## src/rtl/cpu_defs_pkg.sv

```systemverilog
// Shared CPU definitions: address widths, branch-condition and PC-source encodings.
package cpu_defs_pkg;

  localparam int ADDR_W   = 12;
  localparam int OFFSET_W = 8;

  typedef enum logic [1:0] {
    COND_Z  = 2'b00,
    COND_NZ = 2'b01,
    COND_C  = 2'b10,
    COND_NC = 2'b11
  } cond_e;

  // Listed lowest to highest priority.
  typedef enum logic [2:0] {
    SRC_HOLD,
    SRC_PLUS1,
    SRC_OFFSET,
    SRC_CONST,
    SRC_PUSH,
    SRC_POP
  } pc_src_e;

  function automatic logic cond_met(input cond_e c, input logic z, input logic cy);
    case (c)
      COND_Z:  cond_met = z;
      COND_NZ: cond_met = ~z;
      COND_C:  cond_met = cy;
      default: cond_met = ~cy;
    endcase
  endfunction

endpackage

```

## src/rtl/pc_return_stack.sv

```systemverilog
// Return-address LIFO; push/pop are applied the cycle they are seen, top reflects the stored state.
// Latency: 1 cycle write, top is combinational from registers. Push when full / pop when empty are ignored.
// Backpressure: none; the caller gates push/pop with its own enable.
module pc_return_stack #(
  parameter int DEPTH = 8,
  parameter int W     = 12
) (
  input  logic         clk,
  input  logic         rst,
  input  logic         push,
  input  logic         pop,
  input  logic [W-1:0] din,
  output logic [W-1:0] top,
  output logic         full,
  output logic         empty
);
  localparam int PTR_W = $clog2(DEPTH);

  logic [PTR_W:0]   cnt;
  logic [W-1:0]     mem [DEPTH];
  logic [PTR_W-1:0] wr_idx;
  logic [PTR_W-1:0] rd_idx;

  assign wr_idx = cnt[PTR_W-1:0];
  assign rd_idx = wr_idx - PTR_W'(1);
  assign full   = (cnt == (PTR_W+1)'(DEPTH));
  assign empty  = (cnt == '0);
  assign top    = mem[rd_idx];

  always_ff @(posedge clk or posedge rst) begin
    if (rst) begin
      cnt <= '0;
    end else if (pop) begin
      if (!empty) cnt <= cnt - (PTR_W+1)'(1);
    end else if (push && !full) begin
      cnt <= cnt + (PTR_W+1)'(1);
    end
  end

  // Storage needs no reset: an entry is only read after it has been written.
  always_ff @(posedge clk) begin
    if (push && !pop && !full) mem[wr_idx] <= din;
  end

endmodule

```

## src/rtl/pc_next_unit.sv

```systemverilog
// PC stage: next-PC select, Z/C flag register, optional return stack enabled by `PC_STACK_EN.
// Latency: selects presented in cycle N appear on pc in cycle N+1; all outputs are registered.
// Backpressure: en=0 stalls every register (PC, flags, stack); there is no handshake.
module pc_next_unit #(
  parameter int ADDR_W      = cpu_defs_pkg::ADDR_W,
  parameter int OFFSET_W    = cpu_defs_pkg::OFFSET_W,
  parameter int STACK_DEPTH = 8
) (
  input  logic                clk,
  input  logic                rst,
  input  logic                en,
  input  logic                sel_plus1,
  input  logic                sel_offset,
  input  logic                sel_const,
  input  logic [1:0]          cond,
  input  logic [OFFSET_W-1:0] offset,
  input  logic [ADDR_W-1:0]   target,
  input  logic                flags_we,
  input  logic                alu_zero,
  input  logic                alu_carry,
  input  logic                push,
  input  logic                pop,
  output logic [ADDR_W-1:0]   pc,
  output logic                zero_flag,
  output logic                carry_flag,
  output logic                stack_err
);
  import cpu_defs_pkg::*;

  logic [ADDR_W-1:0] pc_plus1;
  logic [ADDR_W-1:0] off_ext;
  logic [ADDR_W-1:0] pc_nxt;
  logic              taken;
  pc_src_e           src;

  logic              pop_eff;
  logic              push_eff;
  logic [ADDR_W-1:0] stk_top;
  logic              stk_empty;

  assign pc_plus1 = pc + ADDR_W'(1);
  assign off_ext  = ADDR_W'($signed(offset));
  // Registered flags only: a same-cycle flags_we cannot influence this branch.
  assign taken    = cond_met(cond_e'(cond), zero_flag, carry_flag);

`ifdef PC_STACK_EN
  logic stk_full;
  logic stk_err_q;

  assign pop_eff  = pop;
  assign push_eff = push & ~pop;

  pc_return_stack #(
    .DEPTH (STACK_DEPTH),
    .W     (ADDR_W)
  ) u_stack (
    .clk   (clk),
    .rst   (rst),
    .push  (en & push_eff),
    .pop   (en & pop_eff),
    .din   (pc_plus1),
    .top   (stk_top),
    .full  (stk_full),
    .empty (stk_empty)
  );

  always_ff @(posedge clk or posedge rst) begin
    if (rst) begin
      stk_err_q <= 1'b0;
    end else if (en && ((pop_eff && stk_empty) || (push_eff && stk_full))) begin
      stk_err_q <= 1'b1;
    end
  end

  assign stack_err = stk_err_q;
`else
  logic unused_stack_ins;

  assign unused_stack_ins = ^{push, pop, STACK_DEPTH[0]};
  assign pop_eff          = 1'b0;
  assign push_eff         = 1'b0;
  assign stk_top          = '0;
  assign stk_empty        = 1'b1;
  assign stack_err        = 1'b0;
`endif

  always_comb begin
    src = SRC_HOLD;
    if (pop_eff)         src = SRC_POP;
    else if (push_eff)   src = SRC_PUSH;
    else if (sel_const)  src = SRC_CONST;
    else if (sel_offset) src = SRC_OFFSET;
    else if (sel_plus1)  src = SRC_PLUS1;
  end

  always_comb begin
    pc_nxt = pc;
    case (src)
      SRC_POP:    pc_nxt = stk_empty ? pc_plus1 : stk_top;
      SRC_PUSH:   pc_nxt = target;
      SRC_CONST:  pc_nxt = target;
      SRC_OFFSET: pc_nxt = taken ? pc + off_ext : pc_plus1;
      SRC_PLUS1:  pc_nxt = pc_plus1;
      default:    pc_nxt = pc;
    endcase
  end

  always_ff @(posedge clk or posedge rst) begin
    if (rst) begin
      pc <= '0;
    end else if (en) begin
      pc <= pc_nxt;
    end
  end

  always_ff @(posedge clk or posedge rst) begin
    if (rst) begin
      zero_flag  <= 1'b0;
      carry_flag <= 1'b0;
    end else if (en && flags_we) begin
      zero_flag  <= alu_zero;
      carry_flag <= alu_carry;
    end
  end

`ifndef SYNTHESIS
  sel_onehot_a: assert property (@(posedge clk) disable iff (rst)
      $onehot0({sel_plus1, sel_offset, sel_const}))
    else $error("pc_next_unit: more than one sel_* asserted");
`endif

endmodule

```

## config.mk

```make
export PLATFORM = asap7
export DESIGN_NAME = pc_next_unit
export DESIGN_NICKNAME = d
export VERILOG_FILES = /design/src/rtl/cpu_defs_pkg.sv /design/src/rtl/pc_return_stack.sv /design/src/rtl/pc_next_unit.sv
export SDC_FILE = /design/constraint.sdc
export NUM_CORES = 1
export LEC_CHECK = 0
export BUFFER_PORTS_ARGS = -buffer_cell BUFx3_ASAP7_75t_R
export CAP_MARGIN = 20
export CORE_MARGIN = 1
export CORE_UTILIZATION = 56
export CORNER = TC
export DETAILED_ROUTE_END_ITERATION = 8
export PLACE_DENSITY_LB_ADDON = 0.12
export SYNTH_ARGS = -nofsm -noshare
export SYNTH_HDL_FRONTEND = slang
export SYNTH_SLANG_ARGS = --single-unit
export TNS_END_PERCENT = 1
```

## constraint.sdc

```tcl
# times in ps, capacitances in fF
create_clock -name clk -period 415 [get_ports clk]
set_input_delay 20.75 -clock clk [delete_from_list [all_inputs] [get_ports clk]]
set_output_delay 20.75 -clock clk [all_outputs]
set_load 5 [all_outputs]
```

==> results.toml, run 1 <==
[final_layout]
post_route_cells_drive_above_1_share_pct = 42.9
finish.cell_count_without_fillers = 339
synthToLayoutAreaGrowth_pct = 19.9
final.fill_count = 308
insertedDiodeCount = 0
final_net_count = 324

[clocking]
post_cts_resize_count = 0
clkLatencyLatePin_ps = 44
tritoncts = "built"
clock_sink_count = 14
ctsHtreeMaxLevel = 1
cts_hold_buf = 2
cts_root_buf = "BUFx2_ASAP7_75t_R"
cts_inserted_buffers = 3
clock_tree.buffer_depth = 2
post-cts-setup-buffer-count = 0
path_clk_slew_ps = 29

[detailed_routing]
routed_length_per_placed_instance_um = 1.76
dr.first_iter.drc_count = 45
route.vias.total = 2390
drc = 0
detail_route.first_pass.iterations = 3
postRouteWirelength_um = 597
postRouteAntennaNets = 0
post_drt_via_cell_ratio = 7.05

[run]
max_cap_violations = 0

[synth]
yosys_warnings = 1
yosysUniqueCellTypes = 34
post_synth_top_area_share_pct = 19.1
synth-main-ff-cell = "DFFASRHQNx1_ASAP7_75t_R"
netlist_top_cells_area = "DFFASRHQNx1_ASAP7_75t_R (19%), XNOR2x2_ASAP7_75t_R (7.5%), NAND2x1_ASAP7_75t_R (6.6%)"
syn_inst = 238
synth_top_area_cell = "DFFASRHQNx1_ASAP7_75t_R"
synth_async_sr_flop_share_pct = 100
sequential_cell_area_fraction_in_the_yosys_report_pct = 19.1
synth.cell_area_um2 = 27.8
synth.ff_latch_count = 14
avgSynthCellArea_um2 = 0.117

[power]
pwr_density_cell_nw_per_um2 = 7770
p_clk_share_pct = 11.4
sw_frac_of_total_pct = 43.5
power.static_leakage_nw = 23.7
switching_power_mw = 0.113
intPower_mw = 0.146
power.share.sequential_pct = 23.5
power.share.combinational_pct = 65.1
vdd_drop_max_v = 0.00142

[sta]
whs_ps = -0.521
max_slew.worst_pin.slew_ps = 123
setup_total_negative_slack_ps = 0
drv_slew = 0
upper_clock_frequency_limit_mhz = 2800
post-route-min-period_ps = 357
final.period_utilization_pct = 86.1
max-slew-margin-rel_pct = 61.4
final-setup-viol-count = 0
hold_violations = 4
grt_setup_unrepaired = "no"
clock_skew_ps = 3.51

[global_routing]
grt_pass1_wl_um = 957
grt_max_degree = 18
grt_resource_usage_total_pct = 9.36
globalRoute.totalOverflow = 0
grt_pass1_vias = 2180

[placement]
io_buffer_count = 44
globalplace.congestion = 0.524
post-dp-hpwl_um = 473
dpl.cell_count = 333

[outcome]
violations = "hold timing"
status = "complete, but fails checks"

[setup_path]
most_frequent_cell_on_critical_path = "OR5x1_ASAP7_75t_R"
critical_path.cell_chain = "BUFx3, OR5x1, OR5x1, XNOR2x2, OA211x2, NAND2x1, OR2x2, OA21x2"
critical-path-slowest-cell = "DFFASRHQNx1_ASAP7_75t_R"
crit_family = "simple AND/OR/NAND/NOR gates"
critical_path.n_buffers_inverters = 1
rr_endpoint = "pc[9]"
critPathCaptureType = "flop"
worstSetupPathType = "flop to flop"
critical_path.reg2reg.startpoint = "pc[0]"
worst_ep_arrival_ps = 385
timing.critical_path.from_type = "flop"
max_stage_delay_ps = 67
worst-endpoint-required_ps = 442
ff2ff_path_depth = 8
setup.reg_to_reg.worst_slack_ps = 58
critPathMaxFanout = 6

[floorplan]
die_w_um = 9.04
num_io_pins = 48
placement_rows = 25
fp.dieArea_um2 = 81.8
core_region_area_um2 = 47.0
chipHeight_um = 9.04
floorplan.initialDensity_pct = 59.1

[hold_path]
min_path_type = "primary input to async pin"
==> metrics by stage <==
stage          instance area [um2]  utilization [%]  worst slack [ps]  total power, mW
6_report                      33.3             70.8              57.8            0.259
3_5_place_dp                  32.8             69.7              61.7            0.229
4_1_cts                       33.3             70.8              59.8            0.258
2_1_floorplan                 28.3                -              42.4            0.200
3_3_place_gp                  32.8             69.7              62.5            0.229
5_1_grt                       33.3             70.8              48.9            0.268
==> cell type report <==
class | instances | area (um2) | area share [%]
clock buffers | 4 | 0.394 | 1.18
inverters | 26 | 1.14 | 3.42
flip-flops and latches | 14 | 5.31 | 15.9
repair buffers | 50 | 4.34 | 13.0
tie cells | 15 | 0.656 | 1.97
well taps | 50 | 1.46 | 4.38
multi-input cells | 180 | 20.0 | 60.1
==> registers in the layout (all words and copies together) (netlist names) <==
signal	flops
pc	12
carry_flag	1
zero_flag	1
==> power by group through the flow <==
stage | combinational (mW) | sequential [mW] | clock [mW]
final | 0.168 | 0.0608 | 0.0296
after global routing | 0.175 | 0.0615 | 0.0309
after CTS | 0.168 | 0.0606 | 0.0294
after detailed placement | 0.168 | 0.0616 | 0
after global placement | 0.167 | 0.0616 | 0
after floorplan | 0.148 | 0.0525 | 0
==> kinds of logic after synthesis <==
logic type	after synthesis	share of synthesized area [%]
AO/OA/AOI/OAI	79	33.3
XOR/XNOR	20	11.6
adder cells (fa/ha/maj)	3	1.68
buffers and inverters	42	8.56
flip-flops	14	19.1
other	2	0.315
AND/OR/NAND/NOR	78	25.5
==> Yosys cell counts, types with 5 or more instances <==
cell type,instances
AO32x1_ASAP7_75t_R,7
INVx1_ASAP7_75t_R,26
AND3x1_ASAP7_75t_R,6
OAI21x1_ASAP7_75t_R,6
OA21x2_ASAP7_75t_R,17
XNOR2x2_ASAP7_75t_R,13
DFFASRHQNx1_ASAP7_75t_R,14
XOR2x2_ASAP7_75t_R,6
OR2x2_ASAP7_75t_R,5
NAND2x1_ASAP7_75t_R,21
AO21x1_ASAP7_75t_R,17
AND2x2_ASAP7_75t_R,14
NOR2x1_ASAP7_75t_R,12
AO22x1_ASAP7_75t_R,5
OA211x2_ASAP7_75t_R,7
OR3x1_ASAP7_75t_R,9
BUFx2_ASAP7_75t_R,15
==> worst reg2reg max path: cells and delay by family (launching register included) <==
| kind | cells | stage delay (ps) |
|---|---|---|
| simple gates | 4 | 156 |
| flops | 1 | 67 |
| compound gates | 2 | 56 |
| xor+xnor | 1 | 32 |
| buf+inv | 1 | 29 |
==> worst max path at each step <==
stage | cells past startpoint | slack [ps] | to | startpoint
CTS | 8 | 60 | pc[4] | pc[1]
detailed placement | 8 | 62 | pc[4] | pc[1]
floorplan | 9 | 42 | pc[4] | pc[0]
global placement | 8 | 63 | pc[4] | pc[1]
global route | 8 | 49 | pc[4] | pc[1]
finish | 8 | 58 | pc[9] | pc[0]
==> routing by layer <==
| metal | vias to the layer above | wire (um) | track usage, % |
|---|---|---|---|
| M2 | 1265 | 215 | 21.0 |
| M7 | - | 0 | 0 |
| M3 | 174 | 290 | 18.8 |
| M5 | 0 | 28 | 3.76 |
| M1 | 921 | - | - |
| M6 | 0 | 0 | 0 |
| M4 | 30 | 62 | 1.98 |
==> placed cells by master (no fill, tap or decap) <==
cell	netlist	layout
AOI211x1_ASAP7_75t_R	3	3
OA22x2_ASAP7_75t_R	3	3
TIELOx1_ASAP7_75t_R	1	1
DFFASRHQNx1_ASAP7_75t_R	14	14
BUFx2_ASAP7_75t_R	15	5
OR3x1_ASAP7_75t_R	9	9
XOR2x2_ASAP7_75t_R	6	6
XNOR2x1_ASAP7_75t_R	1	1
OR4x1_ASAP7_75t_R	4	4
NOR3x1_ASAP7_75t_R	1	1
FAx1_ASAP7_75t_R	1	1
AO221x1_ASAP7_75t_R	3	3
AO31x2_ASAP7_75t_R	1	1
OR2x2_ASAP7_75t_R	5	5
XNOR2x2_ASAP7_75t_R	13	13
AND3x1_ASAP7_75t_R	6	6
AOI22x1_ASAP7_75t_R	4	4
AND2x2_ASAP7_75t_R	14	14
AO21x1_ASAP7_75t_R	17	17
OA222x2_ASAP7_75t_R	2	2
OAI21x1_ASAP7_75t_R	6	6
MAJx2_ASAP7_75t_R	2	2
NAND2x1_ASAP7_75t_R	21	21
OA21x2_ASAP7_75t_R	17	17
AOI21x1_ASAP7_75t_R	4	4
TIEHIx1_ASAP7_75t_R	1	14
AO22x1_ASAP7_75t_R	5	5
AND4x1_ASAP7_75t_R	4	4
BUFx3_ASAP7_75t_R	0	48
INVx1_ASAP7_75t_R	26	26
AO32x1_ASAP7_75t_R	7	7
OA211x2_ASAP7_75t_R	7	7
BUFx8_ASAP7_75t_R	0	1
OR5x1_ASAP7_75t_R	2	2
NOR2x1_ASAP7_75t_R	12	12
No activity file was read; power rests on OpenSTA's default activity.
==> run 2, diff against run 1 <==
--- a/config.mk
+++ b/config.mk
@@ -8,7 +8,7 @@
 export BUFFER_PORTS_ARGS = -buffer_cell BUFx3_ASAP7_75t_R
 export CAP_MARGIN = 20
 export CORE_MARGIN = 1
-export CORE_UTILIZATION = 56
+export CORE_UTILIZATION = 50
 export CORNER = TC
 export DETAILED_ROUTE_END_ITERATION = 8
 export PLACE_DENSITY_LB_ADDON = 0.12
==> constraint.sdc (replaced) <==
# times in ps, capacitances in fF
create_clock -name clk -period 310 [get_ports clk]
set_input_delay 15.5 -clock clk [delete_from_list [all_inputs] [get_ports clk]]
set_output_delay 15.5 -clock clk [all_outputs]
set_load 5 [all_outputs]
==> run 2 against run 1 <==
  * The flow finishes with violations (setup timing)
  * Global-route usage is 0.059 points lower
  * Sequential cell count stayed put
  * Clock power is 37% higher
  * Hold slack better by 1.6 ps
  * Final area is 9.8% higher
  * Maximum frequency is 11% higher
  * Clock-buffer cell count stayed put
  * Clock skew is 0.32 ps lower
  * Critical path type unchanged
  * Largest cell class unchanged
==> results.toml, run 2 (same netlist as run 1, synthesis figures left out) <==
[setup_path]
critPathCaptureType = "flop"
critPathMaxFanout = 4
worst_ep_arrival_ps = 350
timing.critical_path.from_type = "flop"
worstSetupPathType = "flop to flop"
worst-endpoint-required_ps = 339

[clocking]
clkLatencyLatePin_ps = 45
clock_sink_count = 14
cts_inserted_buffers = 3
post-cts-setup-buffer-count = 0
path_clk_slew_ps = 30
clock_tree.buffer_depth = 2
cts_root_buf = "BUFx2_ASAP7_75t_R"
ctsHtreeMaxLevel = 1
tritoncts = "built"

[outcome]
status = "complete, but fails checks"
violations = "setup timing"

[final_layout]
layout.cells.most_common_list = "BUFx3_ASAP7_75t_R (81), INVx1_ASAP7_75t_R (24), NAND2x1_ASAP7_75t_R (21)"
insertedDiodeCount = 0
largest-register = "pc"
synthToLayoutAreaGrowth_pct = 31.6
finish.cell_count_without_fillers = 378
largest_registers = "pc (12), carry_flag (1), zero_flag (1)"
final_net_count = 359
post_route_cells_drive_above_1_share_pct = 50.0
postLayoutCellArea_um2 = 36.6
largest_reg_flops = 12
final.fill_count = 327
mostFrequentLayoutCell = "BUFx3_ASAP7_75t_R"

[sta]
post-route-min-period_ps = 320
upper_clock_frequency_limit_mhz = 3120
hold_violations = 0
max-slew-margin-rel_pct = 58.8
postLayoutSetupSlackWorst_ps = -10.4
grt_setup_unrepaired = "yes"
final-setup-viol-count = 4
final.period_utilization_pct = 103
clock_skew_ps = 3.19
max_slew.worst_pin.slew_ps = 132
drv_slew = 0
setup_total_negative_slack_ps = -23.4

[placement]
postPlaceCellArea_um2 = 35.9
io_buffer_count = 44
globalplace.congestion = 0.536
place_ws_ps = -13.7
post-dp-hpwl_um = 529
dpl.cell_count = 370

[run]
max_cap_violations = 0

[detailed_routing]
routed_length_per_placed_instance_um = 1.71
postRouteWirelength_um = 647
post_drt_via_cell_ratio = 6.64
detailroute.wirelength.m3_um = 312
route.vias.total = 2510
wl_m2_um = 240
dr.first_iter.drc_count = 39
drc = 0
postRouteAntennaNets = 0
routed.top_layer = "M5"
dr_wl_m4_um = 72
detail_route.first_pass.iterations = 4

[power]
switching_power_mw = 0.161
sw_frac_of_total_pct = 41.7
power.share.combinational_pct = 70.6
pwr_density_cell_nw_per_um2 = 10500
intPower_mw = 0.225
power.static_leakage_nw = 27.8
power.total_mw = 0.385
power.share.sequential_pct = 18.9
vdd_drop_max_v = 0.00202
p_clk_share_pct = 10.5

[hold_path]
min_path_type = "primary input to flop"

[global_routing]
grt_max_degree = 15
grt_resource_usage_total_pct = 9.30
globalRoute.totalOverflow = 0
grt_pass1_wl_um = 1070
grt_pass1_vias = 2342

[floorplan]
chipHeight_um = 9.45
core_region_area_um2 = 53.9
floorplan.initialDensity_pct = 51.5
fp.dieArea_um2 = 89.4
placement_rows = 27
num_io_pins = 48
die_w_um = 9.45
-- run 2: cell type report --
class	count	area, um2	share of cell area (%)
well taps	54	1.57	4.31
inverters	26	1.17	3.19
tie cells	15	0.656	1.79
multi-input cells	180	20.1	54.9
repair buffers	85	7.38	20.2
flip-flops and latches	14	5.31	14.5
clock buffers	4	0.394	1.08
-- run 2: final timing paths --
| path | slack [ps] | end | cells past startpoint | from |
|---|---|---|---|---|
| max in group asynchronous | 271 | pc[6] | 3 | rst |
| worst max-delay path | -10 | pc[4] | 9 | pc[0] |
| min in group asynchronous | 13 | carry_flag | 3 | rst |
| worst min register to register | 71 | zero_flag | 2 | zero_flag |
| worst min-delay path | 1 | zero_flag | 3 | flags_we |
| worst max register to register | -10 | pc[4] | 9 | pc[0] |
-- run 2: what timing repair did --
| item | CTS | global route |
|---|---|---|
| setup endpoints to repair | 5 | 7 |
| pin swaps | 4 | 4 |
| resized for setup | 0 | 1 |
| endpoints found under the hold margin | 17 | 0 |
| cloned | 0 | 0 |
| hold buffers | 4 | 0 |
-- run 2: power by group through the flow --
stage	combinational [mW]	sequential [mW]	clock (mW)
3_5_place_dp	0.270	0.0742	0
5_1_grt	0.283	0.0737	0.0421
3_3_place_gp	0.269	0.0742	0
6_report	0.272	0.0728	0.0406
4_1_cts	0.271	0.0728	0.0405
2_1_floorplan	0.199	0.0707	0
-- run 2: routing by layer --
metal | track usage [%] | vias up
M3 | 18.8 | 176
M4 | 1.62 | 24
M7 | 0 | -
M6 | 0 | 0
M2 | 21.7 | 1320
M5 | 2.85 | 0
M1 | - | 990
-- run 2: per-stage QoR --
| stage | utilization (%) | hold WS, ps |
|---|---|---|
| floorplan | - | 23.1 |
| global placement | 66.5 | 41.3 |
| detailed placement | 66.5 | 41.5 |
| CTS | 67.7 | 1.11 |
| global route | 67.8 | 0.827 |
| finish | 67.8 | 1.08 |
-- run 2: worst max-delay path: stages, from the launching register on --
cell and delay, ps:
DFFASRHQNx1_ASAP7_75t_R 75, INVx2_ASAP7_75t_R 16, AND2x4_ASAP7_75t_R 21, FAx1_ASAP7_75t_R 26, MAJx2_ASAP7_75t_R 38, OA21x2_ASAP7_75t_R 27
OR4x1_ASAP7_75t_R 33, OA21x2_ASAP7_75t_R 18, OA211x2_ASAP7_75t_R 38, AOI21x1_ASAP7_75t_R 13
==> run 3, diff against run 2 <==
--- a/config.mk
+++ b/config.mk
@@ -8,7 +8,7 @@
 export BUFFER_PORTS_ARGS = -buffer_cell BUFx3_ASAP7_75t_R
 export CAP_MARGIN = 20
 export CORE_MARGIN = 1
-export CORE_UTILIZATION = 50
+export CORE_UTILIZATION = 35
 export CORNER = TC
 export DETAILED_ROUTE_END_ITERATION = 8
 export PLACE_DENSITY_LB_ADDON = 0.12
==> run 3 against run 2 <==
  * The run still ends with setup timing unresolved
  * Sequential share of layout area is 0.087 points higher
  * Clock power decreased by 31%
  * Total power decreased by 4.0%
  * Combinational power about the same
  * Final area shrank 0.60%
  * Setup slack worse by 11 ps
  * Critical path depth did not move
  * Core utilization fell by 20 points
  * Sequential cell count unchanged
  * Maximum frequency decreased by 3.3%
  * Via count rose by 0.48%
  * Die area up 33%
  * Critical endpoint unchanged
==> results.toml, run 3 (same netlist as run 1, synthesis figures left out) <==
[outcome]
status = "complete, but fails checks"
violations = "setup timing"

[setup_path]
timing.critical_path.from_type = "flop"
most_frequent_cell_on_critical_path = "OA21x2_ASAP7_75t_R"
setup.reg_to_reg.worst_slack_ps = -21
critPathCaptureType = "flop"
crit_family = "compound AO/OA/AOI/OAI gates"
worstSetupPathType = "flop to flop"
critical_path.cell_chain = "INVx2, AND2x4, FAx1, MAJx2, OA21x2, OR4x1, OA21x2, OA211x2, AOI21x1"
critical_path.n_buffers_inverters = 1
critical-path-slowest-cell = "DFFASRHQNx1_ASAP7_75t_R"
worst_ep_arrival_ps = 358
ff2ff_path_depth = 9
worst-endpoint-required_ps = 337
max_stage_delay_ps = 75
critPathMaxFanout = 4
crit_cells = 9

[power]
p_clk_share_pct = 7.6
power.share.combinational_pct = 72.7
power.share.sequential_pct = 19.7
switching_power_mw = 0.159
pwr_density_cell_nw_per_um2 = 10200
power.static_leakage_nw = 27.1
power.total_mw = 0.370
vdd_drop_max_v = 0.00167
sw_frac_of_total_pct = 43.0
intPower_mw = 0.211

[sta]
max-slew-margin-rel_pct = 58.1
drv_slew = 0
max_slew.worst_pin.slew_ps = 134
post-route-min-period_ps = 331
final-setup-viol-count = 7
postLayoutSetupSlackWorst_ps = -21.2
upper_clock_frequency_limit_mhz = 3020
grt_setup_unrepaired = "yes"
final.period_utilization_pct = 107
clock_skew_ps = 2.74
hold_violations = 0

[clocking]
clock_sink_count = 14
path_clk_slew_ps = 27
cts_inserted_buffers = 3
clkLatencyLatePin_ps = 43
clock_tree.buffer_depth = 2
cts_root_buf = "BUFx2_ASAP7_75t_R"
ctsHtreeMaxLevel = 1
tritoncts = "built"

[global_routing]
grt_pass1_wl_um = 1120
globalRoute.totalOverflow = 0
grt_pass1_vias = 2317
grt_resource_usage_total_pct = 7.31
grt_max_degree = 15

[floorplan]
core_region_area_um2 = 76.5
die_w_um = 10.9
floorplan.initialDensity_pct = 36.3
chipHeight_um = 10.9
num_io_pins = 48
placement_rows = 32
fp.dieArea_um2 = 119

[detailed_routing]
detailroute.wirelength.m3_um = 338
detail_route.first_pass.iterations = 2
wl_m2_um = 298
post_drt_via_cell_ratio = 6.58
dr.first_iter.drc_count = 84
postRouteWirelength_um = 711
drc = 0
routed_length_per_placed_instance_um = 1.86
postRouteAntennaNets = 0
dr_wl_m4_um = 46
route.vias.total = 2522

[final_layout]
mostFrequentLayoutCell = "BUFx3_ASAP7_75t_R"
insertedDiodeCount = 0
largest_registers = "pc (12), carry_flag (1), zero_flag (1)"
largest_reg_flops = 12
layout.cells.most_common_list = "BUFx3_ASAP7_75t_R (78), INVx1_ASAP7_75t_R (24), NAND2x1_ASAP7_75t_R (21)"
post_route_cells_drive_above_1_share_pct = 49.2
synthToLayoutAreaGrowth_pct = 30.8
largest-register = "pc"
final_net_count = 355
postLayoutCellArea_um2 = 36.3

[placement]
io_buffer_count = 44
globalplace.congestion = 0.558
post-dp-hpwl_um = 584
postPlaceCellArea_um2 = 35.8

[hold_path]
hold_path_depth = 3
min_path_type = "primary input to flop"

[run]
max_cap_violations = 0
==> run 3: cell count changes in the layout (fill, tap and decap cells not counted), sizes merged <==
cell  previous run  this run
BUF             89        84
==> run 3: path summary, 6_finish.rpt <==
check | start | to
setup / recovery | pc[0] | pc[4]
hold / removal | flags_we | zero_flag
setup reg to reg | pc[0] | pc[4]
hold reg to reg | zero_flag | zero_flag
max in group asynchronous | rst | pc[6]
min in group asynchronous | rst | carry_flag
==> run 3: repair_timing <==
action,in CTS,in global routing
cloned,0,0
hold endpoints to repair,10,0
pin swaps,6,1
setup endpoints to repair,6,9
setup buffers,1,0
hold buffers,3,0
resized for setup,1,0
==> run 3: cell type report <==
cell class	instances	area [um2]
fillers	434	40.2
multi-input cells	180	20.1
repair buffers	81	7.04
flip-flops and latches	14	5.31
well taps	64	1.87
inverters	26	1.17
tie cells	15	0.656
clock buffers	3	0.219
==> run 3: worst min-delay path, stage by stage <==
cell and delay [ps]:
BUFx3_ASAP7_75t_R 12, NAND2x1_ASAP7_75t_R 11, OA21x2_ASAP7_75t_R 25
==> run 3: metrics by stage <==
stage	utilization (%)	cells	hold slack, ps	setup TNS, ps	worst slack, ps
6_report	47.5	383	2.31	-71.7	-21.2
3_5_place_dp	46.8	376	41.7	-67.0	-16.6
3_3_place_gp	46.8	376	41.4	-57.4	-14.8
5_1_grt	47.5	383	1.10	-143	-29.5
2_1_floorplan	-	251	23.1	-179	-42.5
4_1_cts	47.5	383	0.534	-70.8	-18.6
==> run 3: metal layers <==
layer  vias to the layer above  global-route usage, %  share of wire, %
M7                           -                      0                 0
M6                           0                      0                 0
M5                           0                   2.50               3.9
M4                          27                   1.27               6.5
M3                         138                   14.6                48
M2                        1375                   17.0                42
M1                         982                      -                 -
==> run 3: power by group through the flow <==
stage                     sequential, mW  clock (mW)  combinational (mW)
after global placement            0.0744           0               0.266
after detailed placement          0.0743           0               0.266
final                             0.0727      0.0282               0.269
after CTS                         0.0727      0.0290               0.270
after floorplan                   0.0707           0               0.199
after global routing              0.0739      0.0306               0.280
